File: src/rtl/arf_pkg.sv
// Shared constants, write-FSM state type and operand-slot mapping for the ARF front end.
package arf_pkg;

    localparam int ARF_DATA_W = 16;
    localparam int ARF_N_MUL1 = 8;

    typedef enum logic {
        FILL = 1'b0,
        DROP = 1'b1
    } wr_state_t;

    // Frame slot feeding first-level multiplier mul (1-based), input in_sel (0/1).
    function automatic int slot(input int mul, input int in_sel);
        return 2 * (mul - 1) + in_sel;
    endfunction

endpackage

File: src/rtl/arf_frame_bank.sv
// One frame of operand words: single write port, every word readable in parallel.
module arf_frame_bank #(
    parameter int DATA_W = 16,
    parameter int N_OPS  = 16,
    parameter int AW     = $clog2(N_OPS)
) (
    input  logic                      clk,
    input  logic                      rst_n,
    input  logic                      i_we,
    input  logic [AW-1:0]             i_addr,
    input  logic [DATA_W-1:0]         i_wdata,
    output logic [N_OPS*DATA_W-1:0]   o_data
);

    logic [DATA_W-1:0] r_mem [N_OPS];

    always_ff @(posedge clk or negedge rst_n) begin
        if (!rst_n) begin
            for (int k = 0; k < N_OPS; k++) begin
                r_mem[k] <= '0;
            end
        end else if (i_we) begin
            r_mem[i_addr] <= i_wdata;
        end
    end

    always_comb begin
        o_data = '0;
        for (int k = 0; k < N_OPS; k++) begin
            o_data[k*DATA_W +: DATA_W] = r_mem[k];
        end
    end

endmodule

File: src/rtl/arf_frame_loader.sv
// Double-buffered serial-to-parallel frame loader: s-side words in, whole frames out on m-side.
// Handshakes: a transfer happens on a rising edge where valid && ready; valid never waits on ready.
module arf_frame_loader
    import arf_pkg::*;
#(
    parameter int DATA_W = ARF_DATA_W,
    parameter int N_OPS  = 2 * ARF_N_MUL1,
    parameter int CNT_W  = 16
) (
    input  logic                     clk,
    input  logic                     rst_n,
    input  logic                     s_valid,
    output logic                     s_ready,
    input  logic [DATA_W-1:0]        s_data,
    input  logic                     s_last,
    output logic                     m_valid,
    input  logic                     m_ready,
    output logic [N_OPS*DATA_W-1:0]  m_data,
    output logic                     err_short,
    output logic                     err_long,
    input  logic                     err_clr,
    output logic [CNT_W-1:0]         frame_cnt,
    output wr_state_t                dbg_state
);

    localparam int AW = $clog2(N_OPS);
    localparam logic [AW-1:0] LAST_SLOT = AW'(N_OPS - 1);

    wr_state_t          r_state;
    logic [AW-1:0]      r_wr_cnt;
    logic [1:0]         r_full;
    logic               r_wr_bank;
    logic               r_rd_bank;
    logic               r_err_short;
    logic               r_err_long;
    logic [CNT_W-1:0]   r_frame_cnt;

    wr_state_t          w_state_nxt;
    logic [AW-1:0]      w_cnt_nxt;
    logic               w_s_ready;
    logic               w_we;
    logic               w_set_full;
    logic               w_set_short;
    logic               w_set_long;
    logic               w_drain;
    logic [1:0]         w_full_nxt;
    logic [N_OPS*DATA_W-1:0] w_bank0_data;
    logic [N_OPS*DATA_W-1:0] w_bank1_data;

    always_comb begin
        w_state_nxt = r_state;
        w_cnt_nxt   = r_wr_cnt;
        w_s_ready   = 1'b1;
        w_we        = 1'b0;
        w_set_full  = 1'b0;
        w_set_short = 1'b0;
        w_set_long  = 1'b0;
        case (r_state)
            FILL: begin
                w_s_ready = !r_full[r_wr_bank];
                if (s_valid && w_s_ready) begin
                    w_we = 1'b1;
                    if (r_wr_cnt == LAST_SLOT) begin
                        w_cnt_nxt = '0;
                        if (s_last) begin
                            w_set_full = 1'b1;
                        end else begin
                            w_set_long  = 1'b1;
                            w_state_nxt = DROP;
                        end
                    end else if (s_last) begin
                        w_cnt_nxt   = '0;
                        w_set_short = 1'b1;
                    end else begin
                        w_cnt_nxt = r_wr_cnt + AW'(1);
                    end
                end
            end
            DROP: begin
                if (s_valid && s_last) begin
                    w_state_nxt = FILL;
                end
            end
            default: w_state_nxt = FILL;
        endcase
    end

    // A bank cannot complete and drain in the same cycle, so both updates are independent.
    always_comb begin
        w_drain    = r_full[r_rd_bank] && m_ready;
        w_full_nxt = r_full;
        if (w_drain)    w_full_nxt[r_rd_bank] = 1'b0;
        if (w_set_full) w_full_nxt[r_wr_bank] = 1'b1;
    end

    always_ff @(posedge clk or negedge rst_n) begin
        if (!rst_n) begin
            r_state     <= FILL;
            r_wr_cnt    <= '0;
            r_full      <= '0;
            r_wr_bank   <= 1'b0;
            r_rd_bank   <= 1'b0;
            r_err_short <= 1'b0;
            r_err_long  <= 1'b0;
            r_frame_cnt <= '0;
        end else begin
            r_state  <= w_state_nxt;
            r_wr_cnt <= w_cnt_nxt;
            r_full   <= w_full_nxt;
            if (w_set_full) r_wr_bank <= !r_wr_bank;
            if (w_drain) begin
                r_rd_bank   <= !r_rd_bank;
                r_frame_cnt <= r_frame_cnt + CNT_W'(1);
            end
            // A new error outranks a coincident clear.
            if (w_set_short)  r_err_short <= 1'b1;
            else if (err_clr) r_err_short <= 1'b0;
            if (w_set_long)   r_err_long  <= 1'b1;
            else if (err_clr) r_err_long  <= 1'b0;
        end
    end

    arf_frame_bank #(.DATA_W(DATA_W), .N_OPS(N_OPS), .AW(AW)) u_bank0 (
        .clk     (clk),
        .rst_n   (rst_n),
        .i_we    (w_we && !r_wr_bank),
        .i_addr  (r_wr_cnt),
        .i_wdata (s_data),
        .o_data  (w_bank0_data)
    );

    arf_frame_bank #(.DATA_W(DATA_W), .N_OPS(N_OPS), .AW(AW)) u_bank1 (
        .clk     (clk),
        .rst_n   (rst_n),
        .i_we    (w_we && r_wr_bank),
        .i_addr  (r_wr_cnt),
        .i_wdata (s_data),
        .o_data  (w_bank1_data)
    );

    assign s_ready   = w_s_ready;
    assign m_valid   = r_full[r_rd_bank];
    assign m_data    = r_rd_bank ? w_bank1_data : w_bank0_data;
    assign err_short = r_err_short;
    assign err_long  = r_err_long;
    assign frame_cnt = r_frame_cnt;
    assign dbg_state = r_state;

endmodule
File: config.mk
export PLATFORM = ihp-sg13g2
export DESIGN_NAME = arf_frame_loader
export DESIGN_NICKNAME = d
export VERILOG_FILES = /design/src/rtl/arf_pkg.sv /design/src/rtl/arf_frame_bank.sv /design/src/rtl/arf_frame_loader.sv
export SDC_FILE = /design/constraint.sdc
export NUM_CORES = 1
export LEC_CHECK = 0
export ABC_CLOCK_PERIOD_IN_PS = 2300
export BUFFER_PORTS_ARGS = -buffer_cell sg13g2_buf_4
export CAP_MARGIN = 20
export CORE_ASPECT_RATIO = 0.7
export CORE_MARGIN = 22
export CORE_UTILIZATION = 53
export CTS_CLUSTER_DIAMETER = 60
export DETAILED_ROUTE_END_ITERATION = 16
export GPL_TIMING_DRIVEN = 0
export HOLD_SLACK_MARGIN = 0.1
export PLACE_DENSITY = 0.76
export REMOVE_ABC_BUFFERS = 1
export SKIP_LAST_GASP = 1
export SYNTH_ARGS = -nofsm -noshare
export SYNTH_HDL_FRONTEND = slang
export SYNTH_SLANG_ARGS = --single-unit
File: constraint.sdc
create_clock -name clk -period 2.3 [get_ports clk]
set_clock_uncertainty 0.15 [all_clocks]
set_input_delay 0.46 -clock clk [delete_from_list [all_inputs] [get_ports clk]]
set_output_delay 0.46 -clock clk [all_outputs]
set_load 0.02 [all_outputs]
==> results.tsv, run 1 <==
stage	metric	value	unit
run_status	status	complete, but fails checks	
run_status	violations	max-fanout violations	
detailed_routing	wl_per_cell	46.4	um
logic_synthesis	yosysMostFrequentCell	mux2_1	
worst_setup_path	slowest_stage	mux2_1	
worst_setup_path	path_delay_family	buffers and inverters	
layout	seq_area	26400	um2
detailed_routing	drc	0	
logic_synthesis	avgSynthCellArea	27.3	um2
layout	diodes	0	
worst_setup_path	required	1.69	ns
logic_synthesis	ys_ff_latch	539	
worst_setup_path	crit_arrival	1.60	ns
timing	fin_crit	2.21	ns
floorplanning	die-area	111000	um2
logic_synthesis	yosysSeqAreaShare	59.6	%
logic_synthesis	post_synth_num_cell_types	29	
place	dp_hpwl	76200	um
clock_tree	clk_latency	0.32	ns
logic_synthesis	netlist_area	44300	um2
timing	finalHoldViolCount	0	
clock_tree	cts_hold_buf	0	
worst_setup_path	max_stage_delay	0.23	ns
timing	fmax	453	MHz
layout	fin_cells	2132	
place	port_buffers	298	
timing	tightest_slew	0.411	ns
logic_synthesis	synth_top_area_share	59.6	%
detailed_routing	routed_wl	98900	um
clock_tree	clkSinkCount	539	
timing	setup_viol_count_final	0	
place	gp_congestion	0.520	
timing	rsz0062_at_grt	yes	
global_routing	grt_use_total	11.3	%
detailed_routing	vias_per_cell	6.86	
clock_tree	root_buffer	buf_16	
timing	period_share	95.9	%
clock_tree	cts_max_path_buffers	3	
floorplanning	tap_cells	0	
worst_setup_path	start_kind	register	
clock_tree	cts_tree	built	
worst_setup_path	path_buf_inv	5	
worst_setup_path	crit_chain	buf_4 -> buf_2 -> buf_1 -> buf_2 -> mux2_1 -> buf_4	
worst_setup_path	crit_path_max_fanout	8	
layout	multi_input_area	15300	um2
clock_tree	cts_buffers	86	
power_and_ir_drop	irDropWorstVdd	0.0100	V
timing	finalHoldWorstSlack	0.136	ns
floorplanning	die_h	286	um
clock_tree	htreeDepth	4	
logic_synthesis	yosys.area.top_type	dfrbpq_1	
logic_synthesis	synthTopCellsByArea	dfrbpq_1 60%, mux2_1 30%, buf_16 1.8%, buf_1 1.7%, mux2_2 1.5%	
power_and_ir_drop	power.total	28.6	mW
detailed_routing	wl_metal4	1360	um
worst_setup_path	path_class	register to primary output	
worst_hold_path	hold_path_class	register to register	
detailed_routing	dr_wl_metal3	44100	um
logic_synthesis	synth_ff_type	dfrbpq_1	
floorplanning	coreArea	82300	um2
layout	fillCellCount	3532	
detailed_routing	ant_nets	0	
detailed_routing	metal2_length	53400	um
place	dp_cells	2029	
power_and_ir_drop	powerDensity	541	nW/um2
global_routing	grt.overflow.total	0	
power_and_ir_drop	leakagePower	2340	nW
detailed_routing	vias	14628	
layout	fin_util	64.1	%
logic_synthesis	yosys-top-cells-count	737 x mux2_1, 539 x dfrbpq_1, 103 x buf_1, 35 x buf_4, 33 x mux2_2	
detailed_routing	drt_iter0_markers	653	
global_routing	first_global_vias	16259	
worst_setup_path	endpoint_kind	primary output	
clock_tree	clkTransAtPathRegs	0.03	ns
global_routing	grt_max_degree	17	
timing	slew_violations	0	
timing	max-slew-margin-rel	83.6	%
logic_synthesis	yosysWarnings	1	
place	postPlaceCellArea	48200	um2
global_routing	antenna_found_initial	1	
logic_synthesis	synthCells	1622	
layout	drive_gt1_share	22.1	%
layout	fin_area	52800	um2
layout	final_nets	2140	
floorplanning	ios	299	
floorplanning	initial_utilization	53.9	%
timing	drv_fanout	1	
global_routing	grt_pass1_wl	142000	um
flow_run	max_cap_violations	0	
layout	synthToLayoutAreaGrowth	19.0	%
detailed_routing	drt_first_pass_iters	5	
floorplanning	die-width	390	um
floorplanning	rows	63	
[report_power, final]
group | internal, mW | total [mW] | switching, mW
clock network | 6.19 | 9.13 | 2.94
logic | 2.27 | 4.14 | 1.87
registers | 14.8 | 15.3 | 0.530
[path summary, 6_finish.rpt]
kind,startpoint,end,slack (ns),cells past startpoint
hold reg to reg,frame_cnt[15],frame_cnt[15],0.14,1
max in group asynchronous,rst_n,u_bank0.o_data[225],0.51,6
setup / recovery,r_rd_bank,m_data[109],0.09,6
hold / removal,frame_cnt[15],frame_cnt[15],0.14,1
min in group asynchronous,rst_n,u_bank1.o_data[212],0.69,3
setup reg to reg,dbg_state,u_bank1.o_data[20],0.10,6
[per-stage QoR]
stage / setup slack (ns) / setup TNS (ns)
global placement: -5.21 / -2345.07
global route: -0.00596 / -0.0164
CTS: -0.00751 / -0.00751
finish: 0.0944 / 0
floorplan: -3.01 / -776.86
detailed placement: -0.291 / -15.65
[cells in the final DEF (no fill, tap or decap)]
cell type,n
xor2_1,2
nor2b_2,2
nor2_1,7
nand4_1,9
a21o_1,1
buf_1,266
buf_2,19
nor2_2,4
mux2_1,737
or3_1,1
inv_1,8
buf_16,98
and4_1,3
mux2_2,33
and3_1,1
nor4_2,4
nor2b_1,4
a21oi_1,5
inv_4,1
dfrbpq_1,539
and2_1,7
o21ai_1,11
buf_4,305
nand3_1,6
xnor2_1,15
nand2b_1,9
or2_2,1
nor3_2,3
buf_8,1
nand2_1,30
[cell families (layout without fill, tap and decap cells)]
family | Yosys count | after routing | synth area share, %
multiplexers | 770 | 770 | 31.6
XOR/XNOR | 17 | 17 | 0.557
AO/OA/AOI/OAI | 17 | 17 | 0.356
buffers and inverters | 188 | 698 | 5.91
flip-flops | 539 | 539 | 59.6
AND/OR/NAND/NOR | 91 | 91 | 1.98
[flip-flops by register name, indices dropped and copies added, names as in the netlist]
signal,flops
err_long,1
r_rd_bank,1
frame_cnt,16
u_bank0.o_data,256
r_full,2
r_wr_cnt,4
dbg_state,1
err_short,1
u_bank1.o_data,256
r_wr_bank,1
[layout make-up]
cell class / count / area share [%]
repair buffers: 591 / 12.4
clock buffers: 98 / 8.42
inverters: 5 / 0.0516
clock inverters: 4 / 0.0516
multi-input cells: 895 / 29.0
flip-flops and latches: 539 / 50.0
[worst reg2reg max path, stage delays in order (launching register included)]
cell and delay (ns):
dfrbpq_1 0.20, nand2b_1 0.26, nor4_2 0.39, nand2_1 0.35
buf_1 0.28, buf_1 0.26, mux2_1 0.19
[layer usage]
metal,up-vias,global-route usage (%),part of all wire (%)
Metal1,7121,-,-
Metal2,7318,27.8,54
Metal3,189,18.3,45
Metal4,0,0.103,1.4
Metal5,-,0,0
[repair_timing]
action,CTS,global route
setup endpoints to repair,111,114
gates resized for setup,23,13
setup buffers,0,1
endpoints found under the hold margin,0,0
pin swaps,0,2
Power figures use the tool's default switching activity.
==> run 2, diff against run 1 <==
--- a/config.mk
+++ b/config.mk
@@ -5,6 +5,7 @@
 export SDC_FILE = /design/constraint.sdc
 export NUM_CORES = 1
 export LEC_CHECK = 0
+export ABC_AREA = 1
 export ABC_CLOCK_PERIOD_IN_PS = 2300
 export BUFFER_PORTS_ARGS = -buffer_cell sg13g2_buf_4
 export CAP_MARGIN = 20
==> run 2 against run 1 <==
The flow still finishes with violations (max-fanout violations). Critical path depth grew 1. Count of clock-buffer cells in the layout stayed put. Die area fell by 3.5%. First-iteration DRC count is 69% higher. Utilization grew 2.1 points. Final cell count increased by 31%. Register-to-register slack is essentially flat. Sequential cell count is the same. Synthesized area fell by 4.0%. Non-clock buffer count rose by 106. Critical path type unchanged.
==> results.tsv, run 2 <==
stage	metric	value	unit	change
floorplanning	ios	299		unchanged
timing	setup_slack	0.101	ns	+0.00682 ns
clock_tree	clk_latency	0.32	ns	about the same
floorplanning	rows	62		-1.6%
timing	finalHoldViolCount	0		unchanged
logic_synthesis	post_synth_num_cell_types	24		-17%
timing	rsz0062_at_grt	no		
detailed_routing	drc	0		unchanged
timing	setup_viol_count_final	0		unchanged
worst_setup_path	r2r_start	r_wr_bank		
layout	diodes	0		unchanged
worst_setup_path	r2r_cells	12		+6
worst_setup_path	endpoint_kind	primary output		
detailed_routing	ant_nets	0		unchanged
worst_setup_path	path_class	register to primary output		
place	port_buffers	298		unchanged
detailed_routing	wl_per_cell	38.2	um	-18%
detailed_routing	drt_first_pass_iters	5		unchanged
logic_synthesis	synthCells	2201		+36%
timing	period_share	95.6	%	-0.30 points
power_and_ir_drop	powerDensity	492	nW/um2	-9.1%
floorplanning	initial_utilization	53.7	%	-0.22 points
logic_synthesis	yosysSeqAreaShare	62.1	%	+2.5 points
worst_setup_path	r2r-end	u_bank0.o_data[171]		
global_routing	first_global_vias	19032		+17%
worst_setup_path	rrSetupSlack	0.10	ns	about the same
detailed_routing	routed_wl	106000	um	+7.5%
place	dp_hpwl	80500	um	+5.6%
floorplanning	die-area	108000	um2	-3.5%
worst_setup_path	required	1.69	ns	about the same
logic_synthesis	yosysWarnings	1		unchanged
clock_tree	htreeDepth	4		unchanged
timing	slew_violations	0		unchanged
detailed_routing	vias	18869		+29%
worst_setup_path	crit_start	r_rd_bank		
power_and_ir_drop	leakagePower	2130	nW	-9.0%
place	gp_congestion	0.516		-0.85%
logic_synthesis	yosys.area.top_type	dfrbpq_1		
floorplanning	die-width	383	um	-1.8%
floorplanning	die_h	281	um	-1.7%
logic_synthesis	yosysMostFrequentCell	nand2_1		
logic_synthesis	synth_ff_type	dfrbpq_1		
layout	fin_util	66.2	%	+2.1 points
clock_tree	cts_tree	built		
worst_hold_path	hp-start	frame_cnt[15]		
place	dp_cells	2673		+32%
layout	fin_cells	2783		+31%
clock_tree	root_buffer	buf_16		
run_status	status	complete, but fails checks		
clock_tree	clkSinkCount	539		unchanged
clock_tree	cts_buffers	86		unchanged
layout	final_nets	2791		+30%
logic_synthesis	avgSynthCellArea	19.3	um2	-29%
place	pre_cts_slack	-0.307	ns	-0.0156 ns
worst_setup_path	start_kind	register		
global_routing	grt.overflow.total	0		unchanged
layout	synthToLayoutAreaGrowth	23.4	%	
timing	fin_crit	2.20	ns	-0.00682 ns
timing	tightest_slew	0.448	ns	+0.0374 ns
detailed_routing	vias_per_cell	6.78		-1.2%
timing	drv_fanout	1		unchanged
layout	layout_commonest_cell	nand2_1		
power_and_ir_drop	irDropWorstVdd	0.0102	V	+2.1%
logic_synthesis	synthTopCellsByArea	dfrbpq_1 62%, o21ai_1 11%, mux2_1 11%, nand2_1 9.6%, buf_1 2.1%		
clock_tree	clkTransAtPathRegs	0.02	ns	about the same
worst_hold_path	hold_path_class	register to register		
worst_setup_path	crit_path_max_fanout	8		unchanged
global_routing	antenna_found_initial	0		-1
timing	max-slew-margin-rel	82.1	%	-1.5 points
logic_synthesis	netlist_area	42600	um2	-4.0%
run_status	violations	max-fanout violations		
timing	finalHoldWorstSlack	0.134	ns	-0.00201 ns
worst_setup_path	crit_arrival	1.59	ns	about the same
global_routing	grt_pass1_wl	155000	um	+9.2%
timing	fmax	455	MHz	+0.31%
worst_hold_path	whs_path_depth	1		unchanged
clock_tree	cts_max_path_buffers	3		unchanged
global_routing	grt_use_total	12.5	%	+1.2 points
flow_run	max_cap_violations	0		unchanged
layout	drive_gt1_share	15.5	%	-6.6 points
layout	final_cell_mix	556 x nand2_1, 539 x dfrbpq_1, 524 x o21ai_1		
logic_synthesis	synth_top_area_share	62.1	%	+2.5 points
floorplanning	coreArea	79300	um2	-3.6%
floorplanning	tap_cells	0		unchanged
global_routing	grt_max_degree	17		unchanged
detailed_routing	drt_iter0_markers	1102		+69%
logic_synthesis	yosys-top-cells-count	560 x nand2_1, 539 x dfrbpq_1, 524 x o21ai_1, 256 x mux2_1, 125 x buf_1		
worst_hold_path	whs_endpoint	frame_cnt[15]		
logic_synthesis	ys_ff_latch	539		unchanged
[run 2: what timing repair did]
action | in CTS | in global routing
hold endpoints to repair | 1 | 0
gates resized for setup | 12 | 16
pin swaps | 1 | 2
setup buffers | 3 | 4
endpoints found under the setup margin | 155 | 105
hold buffers | 1 | 0
[run 2: cells by family after synthesis]
kind of cell / Yosys count / share of synthesized area, %
compound gates: 532 / 11.4
xor+xnor: 12 / 0.409
buf+inv: 258 / 4.81
flops: 539 / 62.1
mux: 256 / 10.9
simple gates: 604 / 10.5
[run 2: where the power goes]
| part | total [mW] | switching (mW) | internal [mW] |
|---|---|---|---|
| combinational | 1.55 | 0.989 | 0.564 |
| clock | 9.12 | 2.96 | 6.16 |
| sequential | 15.2 | 0.486 | 14.7 |
| total | 25.8 | 4.43 | 21.4 |
[run 2: worst max-delay path by stage]
stage                                to  cells after the start
floorplan                 frame_cnt[15]                      8
CTS                         m_data[246]                      7
global placement          frame_cnt[15]                      8
finish                      m_data[247]                      7
detailed placement  u_bank1.o_data[170]                     10
global route        u_bank1.o_data[171]                     12
[run 2: through the flow]
step           TNS (ns)  power [mW]  cell area (um2)
5_1_grt               0        26.4            52500
2_1_floorplan   -786.26        15.9            40700
3_5_place_dp      -9.75        16.7            47900
3_3_place_gp   -2655.67        16.5            45100
4_1_cts         -0.0109        25.8            52400
6_report              0        25.8            52500
[run 2: worst max-delay path, cell delays in order, from the launching register on]
cell	delay, ns
dfrbpq_1	0.19
buf_2	0.15
buf_2	0.16
buf_4	0.17
buf_4	0.15
buf_4	0.15
mux2_1	0.20
buf_4	0.10
[run 2: layout make-up]
cell class	instances	area, um2
fill	3483	26800
sequential	539	26400
multi-input combinational	1404	14100
timing repair buffer	697	7300
clock buffer	98	4420
inverter	41	223
clock inverter	4	32.7
[run 2: metal layers]
layer	vias up	track usage, %	wire [um]	part of all wire (%)
Metal1	8937	-	-	-
Metal3	639	18.9	45300	43
Metal5	-	0	66	0.062
Metal4	10	0.554	4950	4.7
Metal2	9283	31.7	56100	53
